===== config.mk =====
export PLATFORM = asap7
export DESIGN_NAME = serial_subtractor
export DESIGN_NICKNAME = d
export VERILOG_FILES = /design/src/rtl/serial_subtractor.sv
export SDC_FILE = /design/constraint.sdc
export NUM_CORES = 1
export LEC_CHECK = 0
export ABC_AREA = 1
export BUFFER_PORTS_ARGS = -buffer_cell BUFx4_ASAP7_75t_R
export CAP_MARGIN = 20
export CORE_ASPECT_RATIO = 1.75
export CORE_UTILIZATION = 30
export CORNER = WC
export CTS_BUF_LIST = BUFx4_ASAP7_75t_R
export DETAILED_ROUTE_END_ITERATION = 10
export HOLD_SLACK_MARGIN = 6.0
export PLACE_DENSITY_LB_ADDON = 0.1
export SYNTH_ARGS = -nofsm -noshare
export SYNTH_HDL_FRONTEND = slang
export SYNTH_SLANG_ARGS = --single-unit
export TNS_END_PERCENT = 20

===== constraint.sdc =====
# times in ps, capacitances in fF
create_clock -name clk -period 475 [get_ports clk]
set_input_delay 71.25 -clock clk [delete_from_list [all_inputs] [get_ports clk]]
set_output_delay 71.25 -clock clk [all_outputs]
set_load 2 [all_outputs]

===== src/rtl/serial_subtractor.sv =====
// Bit-serial unsigned subtractor: A - B - Bin computed LSB first, one bit per clock.
// D/Bout update only when the final bit is produced; busy marks SHIFT, done marks DONE.
module serial_subtractor #(
   parameter int width = 5
) (
   input  logic             clk,
   input  logic             rst,
   input  logic             start,
   input  logic [width-1:0] A,
   input  logic [width-1:0] B,
   input  logic             Bin,
   output logic [width-1:0] D,
   output logic             Bout,
   output logic             busy,
   output logic             done
);

   localparam int CW = (width > 1) ? $clog2(width) : 1;
   localparam logic [CW-1:0] LAST_BIT = CW'(width - 1);

   typedef enum logic [1:0] {IDLE, SHIFT, DONE} state_t;

   state_t           state_q, state_d;
   logic [width-1:0] a_q, a_d;
   logic [width-1:0] b_q, b_d;
   logic [width-1:0] acc_q, acc_d;
   logic [width-1:0] d_q, d_d;
   logic             br_q, br_d;
   logic             bout_q, bout_d;
   logic [CW-1:0]    cnt_q, cnt_d;
   logic             a_bit, b_bit, diff_bit, br_next, last;

   always_comb begin
      a_bit    = a_q[0];
      b_bit    = b_q[0];
      diff_bit = a_bit ^ b_bit ^ br_q;
      br_next  = (~a_bit & b_bit) | (~(a_bit ^ b_bit) & br_q);
      last     = (cnt_q == LAST_BIT);

      state_d = state_q;
      a_d     = a_q;
      b_d     = b_q;
      acc_d   = acc_q;
      d_d     = d_q;
      br_d    = br_q;
      bout_d  = bout_q;
      cnt_d   = cnt_q;

      case (state_q)
         IDLE, DONE: begin
            if (start) begin
               a_d     = A;
               b_d     = B;
               br_d    = Bin;
               acc_d   = '0;
               cnt_d   = '0;
               state_d = SHIFT;
            end else if (state_q == DONE) begin
               state_d = IDLE;
            end
         end
         SHIFT: begin
            // Difference bits enter at the MSB so the word is aligned after width shifts.
            a_d   = a_q >> 1;
            b_d   = b_q >> 1;
            br_d  = br_next;
            acc_d = {diff_bit, acc_q[width-1:1]};
            if (last) begin
               d_d     = {diff_bit, acc_q[width-1:1]};
               bout_d  = br_next;
               state_d = DONE;
            end else begin
               cnt_d = cnt_q + CW'(1);
            end
         end
         default: state_d = IDLE;
      endcase
   end

   always_ff @(posedge clk or posedge rst) begin
      if (rst) begin
         state_q <= IDLE;
         a_q     <= '0;
         b_q     <= '0;
         acc_q   <= '0;
         d_q     <= '0;
         br_q    <= 1'b0;
         bout_q  <= 1'b0;
         cnt_q   <= '0;
      end else begin
         state_q <= state_d;
         a_q     <= a_d;
         b_q     <= b_d;
         acc_q   <= acc_d;
         d_q     <= d_d;
         br_q    <= br_d;
         bout_q  <= bout_d;
         cnt_q   <= cnt_d;
      end
   end

   assign D    = d_q;
   assign Bout = bout_q;
   assign busy = (state_q == SHIFT);
   assign done = (state_q == DONE);

endmodule


== Yosys cells after proc, flatten, opt, wreduce, memory -nomap -nowiden ==
Index checks and enable logic that the tools add are counted.

* Register bits: 27
* Output and inout bits: 8

* Add/subtract/negate cells: 1
* Equal/unequal tests: 7
* Mux-type cells: 15
* Bitwise gates (word level): 7
* Reduce and logical (&&, ||, !) cells: 7

{| class="wikitable"
|+ Operators by type and width
! operator !! count
|-
| $pmux W5 S2 || 3
|-
| $mux W5 || 3
|-
| $mux W2 || 3
|-
| $mux W3 || 2
|-
| $pmux W3 S2 || 1
|-
| $reduce_and A2 Y1 || 3
|-
| $ne A2 B2 Y1 const B || 2
|-
| $pmux W2 S2 || 1
|-
| $add A3 B1 Y3 const B || 1
|-
| $eq A3 B3 Y1 const B || 1
|-
| $ne A3 B3 Y1 const B || 1
|-
| $reduce_and A3 Y1 || 1
|-
| $and A1 B1 Y1 || 2
|-
| $eq A2 B1 Y1 const B || 1
|-
| $eq A2 B2 Y1 const B || 1
|-
| $logic_not A2 Y1 || 1
|-
| $ne A2 B1 Y1 const B || 1
|-
| $not A1 Y1 || 2
|-
| $pmux W1 S2 || 1
|-
| $reduce_bool A2 Y1 || 1
|-
| $reduce_or A2 Y1 || 1
|-
| $xor A1 B1 Y1 || 2
|-
| $mux W1 || 1
|-
| $or A1 B1 Y1 || 1
|}

== Depth between registers and ports, before layout ==
Gate-level depths: netlist of run 1.

* Depth in word-level cells: 5
* Gate-level depth with buffers: 6
* Gate-level depth less buffers: 5

== Worst setup path before layout of run 1 ==
OpenSTA, ideal clock, no wires.

* Path kind: register -> register
* Start point: register state_q[0]
* End point: register acc_q[4]
* Library setup time: 41.4 ps
* Arrival: 269.6 ps
* Required time: 433.6 ps
* Slack: 164.1 ps
* Cell stages (with the launch flop): 6
* Buffers on the path: 1
* Cells stage by stage: DFFASRHQNx1 -> NOR2x2 -> NOR2x2 -> INVx4 -> BUFx12f -> OAI22x1

* Word-level cells in the longest chain between the ends: 4

{| class="wikitable"
|+ RTL lines
! item !! RTL line !! text
|-
| from (decl) || 23 || <nowiki>state_t state_q, state_d;</nowiki>
|-
| from (signal assigned) || 91 || <nowiki>state_q <= state_d;</nowiki>
|-
| $eq A2 B2 Y1 or $logic_not A2 Y1 (tied branches) || 49 || <nowiki>case (state_q)</nowiki>
|-
| $reduce_or A2 Y1 || 49 ||
|-
| $ne A2 B2 Y1 (no source line) or $reduce_bool A2 Y1 (tied branches) || -- ||
|-
| $reduce_and A2 Y1 (no source line) || -- ||
|-
| to (signal assigned) || 85 || <nowiki>acc_q <= '0;</nowiki>
|-
| to (signal assigned) || 94 || <nowiki>acc_q <= acc_d;</nowiki>
|-
| to (decl) || 26 || <nowiki>logic [width-1:0] acc_q, acc_d;</nowiki>
|}

Several ways; a longest one is shown, not always the timed one.
A chain may end at the register's enable or synchronous reset.

== Worst setup path after layout of run 1 ==
* Start point: register state_q[0]
* End point: output port busy

* Word-level cells in the longest chain between the ends: 1

{| class="wikitable"
|+ RTL lines
! item !! RTL line !! text
|-
| $eq A2 B1 Y1 || 104 || <nowiki>assign busy = (state_q == SHIFT);</nowiki>
|-
| to (decl) || 14 || <nowiki>output logic busy,</nowiki>
|}

No other way between the ends.

==> metrics, run 1 <==
status=finished, final reports clean; worst vdd ir=~1.8 mV; commonest non-fill, non-tap cells in the layout=26 x DFFASRHQNx1, 26 x TIEHIx1, 24 x OAI21x1, 24 x BUFx4, 23 x INVx1; Synth warnings=1; synthesized instance count=116; Worst Setup Path Type=flop to output pin; CTS Hold Bufs=0; Root Driver=BUFx4; CP required=404 ps; CP Buf/Inv Count=1; H-tree levels=1; worst-path cell chain=NOR2x2 > BUFx4; Least-Margin Pin Slew=181.5 ps; Post-DRT Antenna Nets=0; Num CTS Buffers=3; diode count=0; first-pass GRT wire length=approximately 600 um; gp weighted congestion=0.4929; WL per Instance=1.373 um; Final Util=approximately two fifths; worst hold margin=26.91 ps; Crit path largest cell delay=129 ps; via density per instance=4.805; # DRC=0; setup TNS=0 ps; WL final=331 um; Critical R2R Launch=state_q[0]; crit end category=output pin; Critical Path Fanout Max=16; R2R Setup Slk=109 ps; critical path depth=2; delay-heaviest family, CP=flip-flops; WL M2=126 um; maximum buffer depth of the clock tree=2; P&R area growth vs syn=26.66%; R2R depth=4; FMAX=2.260 GHz; P_leak=196.2 nW; core area=roughly 63 um^2; # nets final=179; Period minus WS final=442.6 ps; Detailed Routing Iterations Pass 1=2; chip width=8.063 um; Cell Area, Synth=19.30 um^2; Final Cycle Share=93.17%; Mean Syn Cell Area=0.1664 um^2; Netlist cell types=24; maxcap violations=0; ratio of cells with drive above 1 in the final layout=a little under a quarter; WL M4=15 um; CTS clk-pin slew, worst paths=40 ps; Final setup viols=0; Post-CTS Resized=0; IO Pins=22; Die Span Y=12.61 um; Clock Skews=4.317 ps; initial core utilization=30.58%; worst hold start=B[2]; vias in the first global route=1232; Worst path slowest cell=DFFASRHQNx1; CTS tree=done; Clk Latency, worst-skew pair=77 ps; WL M3=177 um; Yosys reg bits=26; port bufs=21; hold depth=3; startpoint types=flop; RSZ-0062 raised after global routing=no; number of fill cells=around 320; largest net degree at the start of global routing=17; crit path DAT=371 ps; post-synthesis sequential area ratio=51.06%; die area=101.7 um^2; vias=1158; Fin. Hold Viols=0; DRT iter0 DRCs=19; Post-DP HPWL=262.8 um; Hold WC Path Type=input pin to flop; setup bufs post-CTS=0; grt ovf=0; row cnt=39; Crit Reg-Reg Endpoint=cnt_q[1]; Total GRT Usage=4.457%; Max Slew Vio Count=0; Power Density=10680 nW/um^2; CTS sink count=26; Hold Path Sink=b_q[2]; Slew headroom=43.29%
-- worst min-delay path, cell delays in order --
cell     delay (ps)
BUFx4            34
AOI22x1          15
OAI21x1          12
-- cell usage after synthesis --
cell type,n,area (um^2)
BUFx4f,1,0.1166
BUFx6f,1,0.1458
FAx1,1,0.2041
XOR2x2,1,0.1604
AND3x1,2,0.1750
AOI22x1,9,1.312
NOR2x1,2,0.1750
NAND2x1,2,0.1750
TIEHIx1,1,0.04374
NAND2x2,2,0.2916
NOR2x2,3,0.4374
NAND3x1,1,0.1604
INVx1,23,1.006
BUFx12f,2,0.5249
OAI22x1,4,0.5832
AOI21x1,4,0.4666
OAI21x1,24,2.799
INVx4,1,0.08748
INVx3,1,0.07290
AND2x4,1,0.1458
BUFx3,1,0.08748
AO21x1,2,0.1750
DFFASRHQNx1,26,9.856
INVx5,1,0.1021
-- registers in the layout (all words and copies together), names as in the netlist --
name     count
Bout         1
D            5
a_q          5
acc_q        4
b_q          5
br_q         1
cnt_q        3
state_q      2
-- worst max-delay path by stage --
stage / from / endpoint / slack [ps]
6_report: state_q[0] / busy / 32
5_1_grt: state_q[0] / busy / 20
4_1_cts: state_q[0] / busy / 25
3_5_place_dp: state_q[0] / cnt_q[1] / 106
3_3_place_gp: state_q[0] / cnt_q[1] / 114
2_1_floorplan: state_q[0] / acc_q[4] / 164
-- power breakdown --
group / switching (mW) / total [mW] / internal, mW
Clock: 0.0146 / 0.0241 / 0.00942
Combinational: 0.0814 / 0.134 / 0.0522
Sequential: 0.0213 / 0.103 / 0.0820
Total: 0.117 / 0.261 / 0.144
-- routing by layer --
metal | part of all wire (%) | track usage, % | vias to the layer above
M5 | 3.3 | 1.685 | 0
M4 | 4.5 | 1.126 | 10
M6 | 0 | 0 | 0
M3 | 53 | 9.382 | 53
M7 | 0 | 0 | -
M1 | - | - | 440
M2 | 38 | 9.545 | 655
-- per-stage QoR --
stage	area (um^2)	cells	setup slack, ps	total power, mW
6_report	24.45	241	32.43	0.2611
5_1_grt	24.45	241	19.67	0.2745
4_1_cts	24.45	241	25.01	0.2651
3_5_place_dp	24.09	237	106.1	0.2409
3_3_place_gp	24.09	237	114.4	0.2395
2_1_floorplan	20.40	141	164.1	0.2243
-- cell families after synthesis --
logic type,Yosys count,share of synthesized area [%]
other,1,0.2266
AND/OR/NAND/NOR,13,8.082
buffers and inverters,31,11.10
adder cells (fa/ha/maj),1,1.057
flip-flops,26,51.06
AO/OA/AOI/OAI,43,27.64
XOR/XNOR,1,0.8308
-- cell type report --
| type | instances | area, um^2 | area share (%) |
|---|---|---|---|
| clock buffer | 3 | 0.3062 | 1.252 |
| clock inverter | 1 | 0.05832 | 0.2385 |
| inverter | 26 | 1.268 | 5.188 |
| multi-input combinational | 58 | 7.261 | 29.70 |
| sequential | 26 | 9.856 | 40.31 |
| tap | 78 | 2.274 | 9.302 |
| tie | 26 | 1.137 | 4.651 |
| timing repair buffer | 23 | 2.289 | 9.362 |
No activity file was read; power rests on OpenSTA's default activity.
==> run 2, diff against run 1 <==
--- a/config.mk
+++ b/config.mk
@@ -14,6 +14,7 @@
 export CTS_BUF_LIST = BUFx4_ASAP7_75t_R
 export DETAILED_ROUTE_END_ITERATION = 10
 export HOLD_SLACK_MARGIN = 6.0
+export MAX_ROUTING_LAYER = M5
 export PLACE_DENSITY_LB_ADDON = 0.1
 export SYNTH_ARGS = -nofsm -noshare
 export SYNTH_HDL_FRONTEND = slang
==> metrics, run 2 (synthesis results as in run 1) <==
status=finished, final reports clean; die area=101.7 um^2; DRT iter0 DRCs=19; commonest non-fill, non-tap cells in the layout=26 x DFFASRHQNx1, 26 x TIEHIx1, 24 x OAI21x1, 24 x BUFx4, 23 x INVx1; crit path DAT=372 ps; Final Total Pwr=0.2600 mW; Post-DP Area=24.09 um^2; Final Cycle Share=93.42%; ratio of cells with drive above 1 in the final layout=22.22%; initial core utilization=approximately 31%; maxcap violations=0; # nets final=~180; non-filler instance count after layout=240; CTS clk-pin slew, worst paths=39 ps; Max Slew Vio Count=0; Root Driver=BUFx4; diode count=0; maximum buffer depth of the clock tree=2; FMAX=2.254 GHz; gp weighted congestion=0.5241; chip width=8.063 um; vias in the first global route=roughly 1200; Post-DRT Antenna Nets=0; Final setup viols=0; CTS tree=done; Design Area, Final=roughly 24 um^2; Period minus WS final=443.7 ps; Num CTS Buffers=3; Hold WC Path Type=input pin to flop; WL per Instance=1.350 um; setup slack after layout=31.27 ps; P&R area growth vs syn=26.36%; WL M2=133 um; CP required=404 ps; port bufs=21; first-pass GRT wire length=562 um; setup bufs post-CTS=0; vias=1145; Detailed Routing Iterations Pass 1=3; grt ovf=0; Clk Latency, worst-skew pair=76 ps; H-tree levels=1; number of fill cells=305; Slew headroom=44.15%; Fin. Hold Viols=0; Worst Setup Path Type=flop to output pin; WL M4=14 um; CTS Hold Bufs=0; placed instance count=roughly 240; WL M3=166 um; area of the multi-input gates=7.261 um^2; row cnt=39; Clock Skews=4.141 ps; IO Pins=22; Critical Path Fanout Max=16; CTS sink count=26; Post-DP HPWL=258.2 um; # DRC=0; setup TNS=0 ps; Die Span Y=between 10 and 15 um; Reg area=9.856 um^2; worst vdd ir=about 2 mV; largest net degree at the start of global routing=17; P_leak=a little under 200 nW; WL final=324 um; startpoint types=flop; Least-Margin Pin Slew=178.7 ps; crit end category=output pin; RSZ-0062 raised after global routing=no; Placement Setup Slack=around 100 ps; Post-CTS Resized=0; via density per instance=approximately 4.8; core area=63.12 um^2; Total GRT Usage=approximately 5.7%; Power Density=10660 nW/um^2
## run 2: cell count changes in the layout (fill, tap and decap cells not counted), sizes merged
cell  before  now
INV       27   26
## run 2: worst max-delay path, stage by stage, from the launching register on
cell and delay, ps:
DFFASRHQNx1 129, NOR2x2 90, BUFx4 75
## run 2: final cells by class
cell class	instances	share of cell area, %
tie cells	26	4.662
well taps	78	9.325
multi-input cells	58	29.77
repair buffers	23	9.384
inverters	26	5.200
flip-flops and latches	26	40.41
clock buffers	3	1.255
## run 2: power breakdown
group	internal, mW	switching [mW]	total [mW]	leakage [nW]
Combinational	0.0522	0.0813	0.134	132
Sequential	0.0821	0.0213	0.103	58.6
Clock	0.00901	0.0140	0.0230	4.95
Total	0.143	0.117	0.260	196
## run 2: worst paths after layout
check / start / endpoint / slack [ps] / cells past startpoint
worst min-delay path: A[3] / a_q[3] / 29 / 3
min in group asynchronous: rst / D[2] / 36 / 2
worst max-delay path: state_q[0] / busy / 31 / 2
worst max register to register: state_q[0] / cnt_q[1] / 106 / 4
max in group asynchronous: rst / b_q[4] / 304 / 3
worst min register to register: b_q[1] / b_q[1] / 81 / 1
## run 2: through the flow
step                      hold WS (ps)  utilization, %
after floorplan                  76.12               -
after global placement           81.83           38.16
after detailed placement         82.11           38.16
after CTS                        27.76           38.65
after global routing             26.97           38.65
final                            28.82           38.65
## run 2: routing by layer
metal,vias up,global-route usage [%],part of all wire (%)
M1,439,-,-
M2,651,9.541,41
M3,43,8.989,51
M4,12,0.9252,4.3
M5,0,1.726,3.1
M6,0,-,0
M7,-,-,0
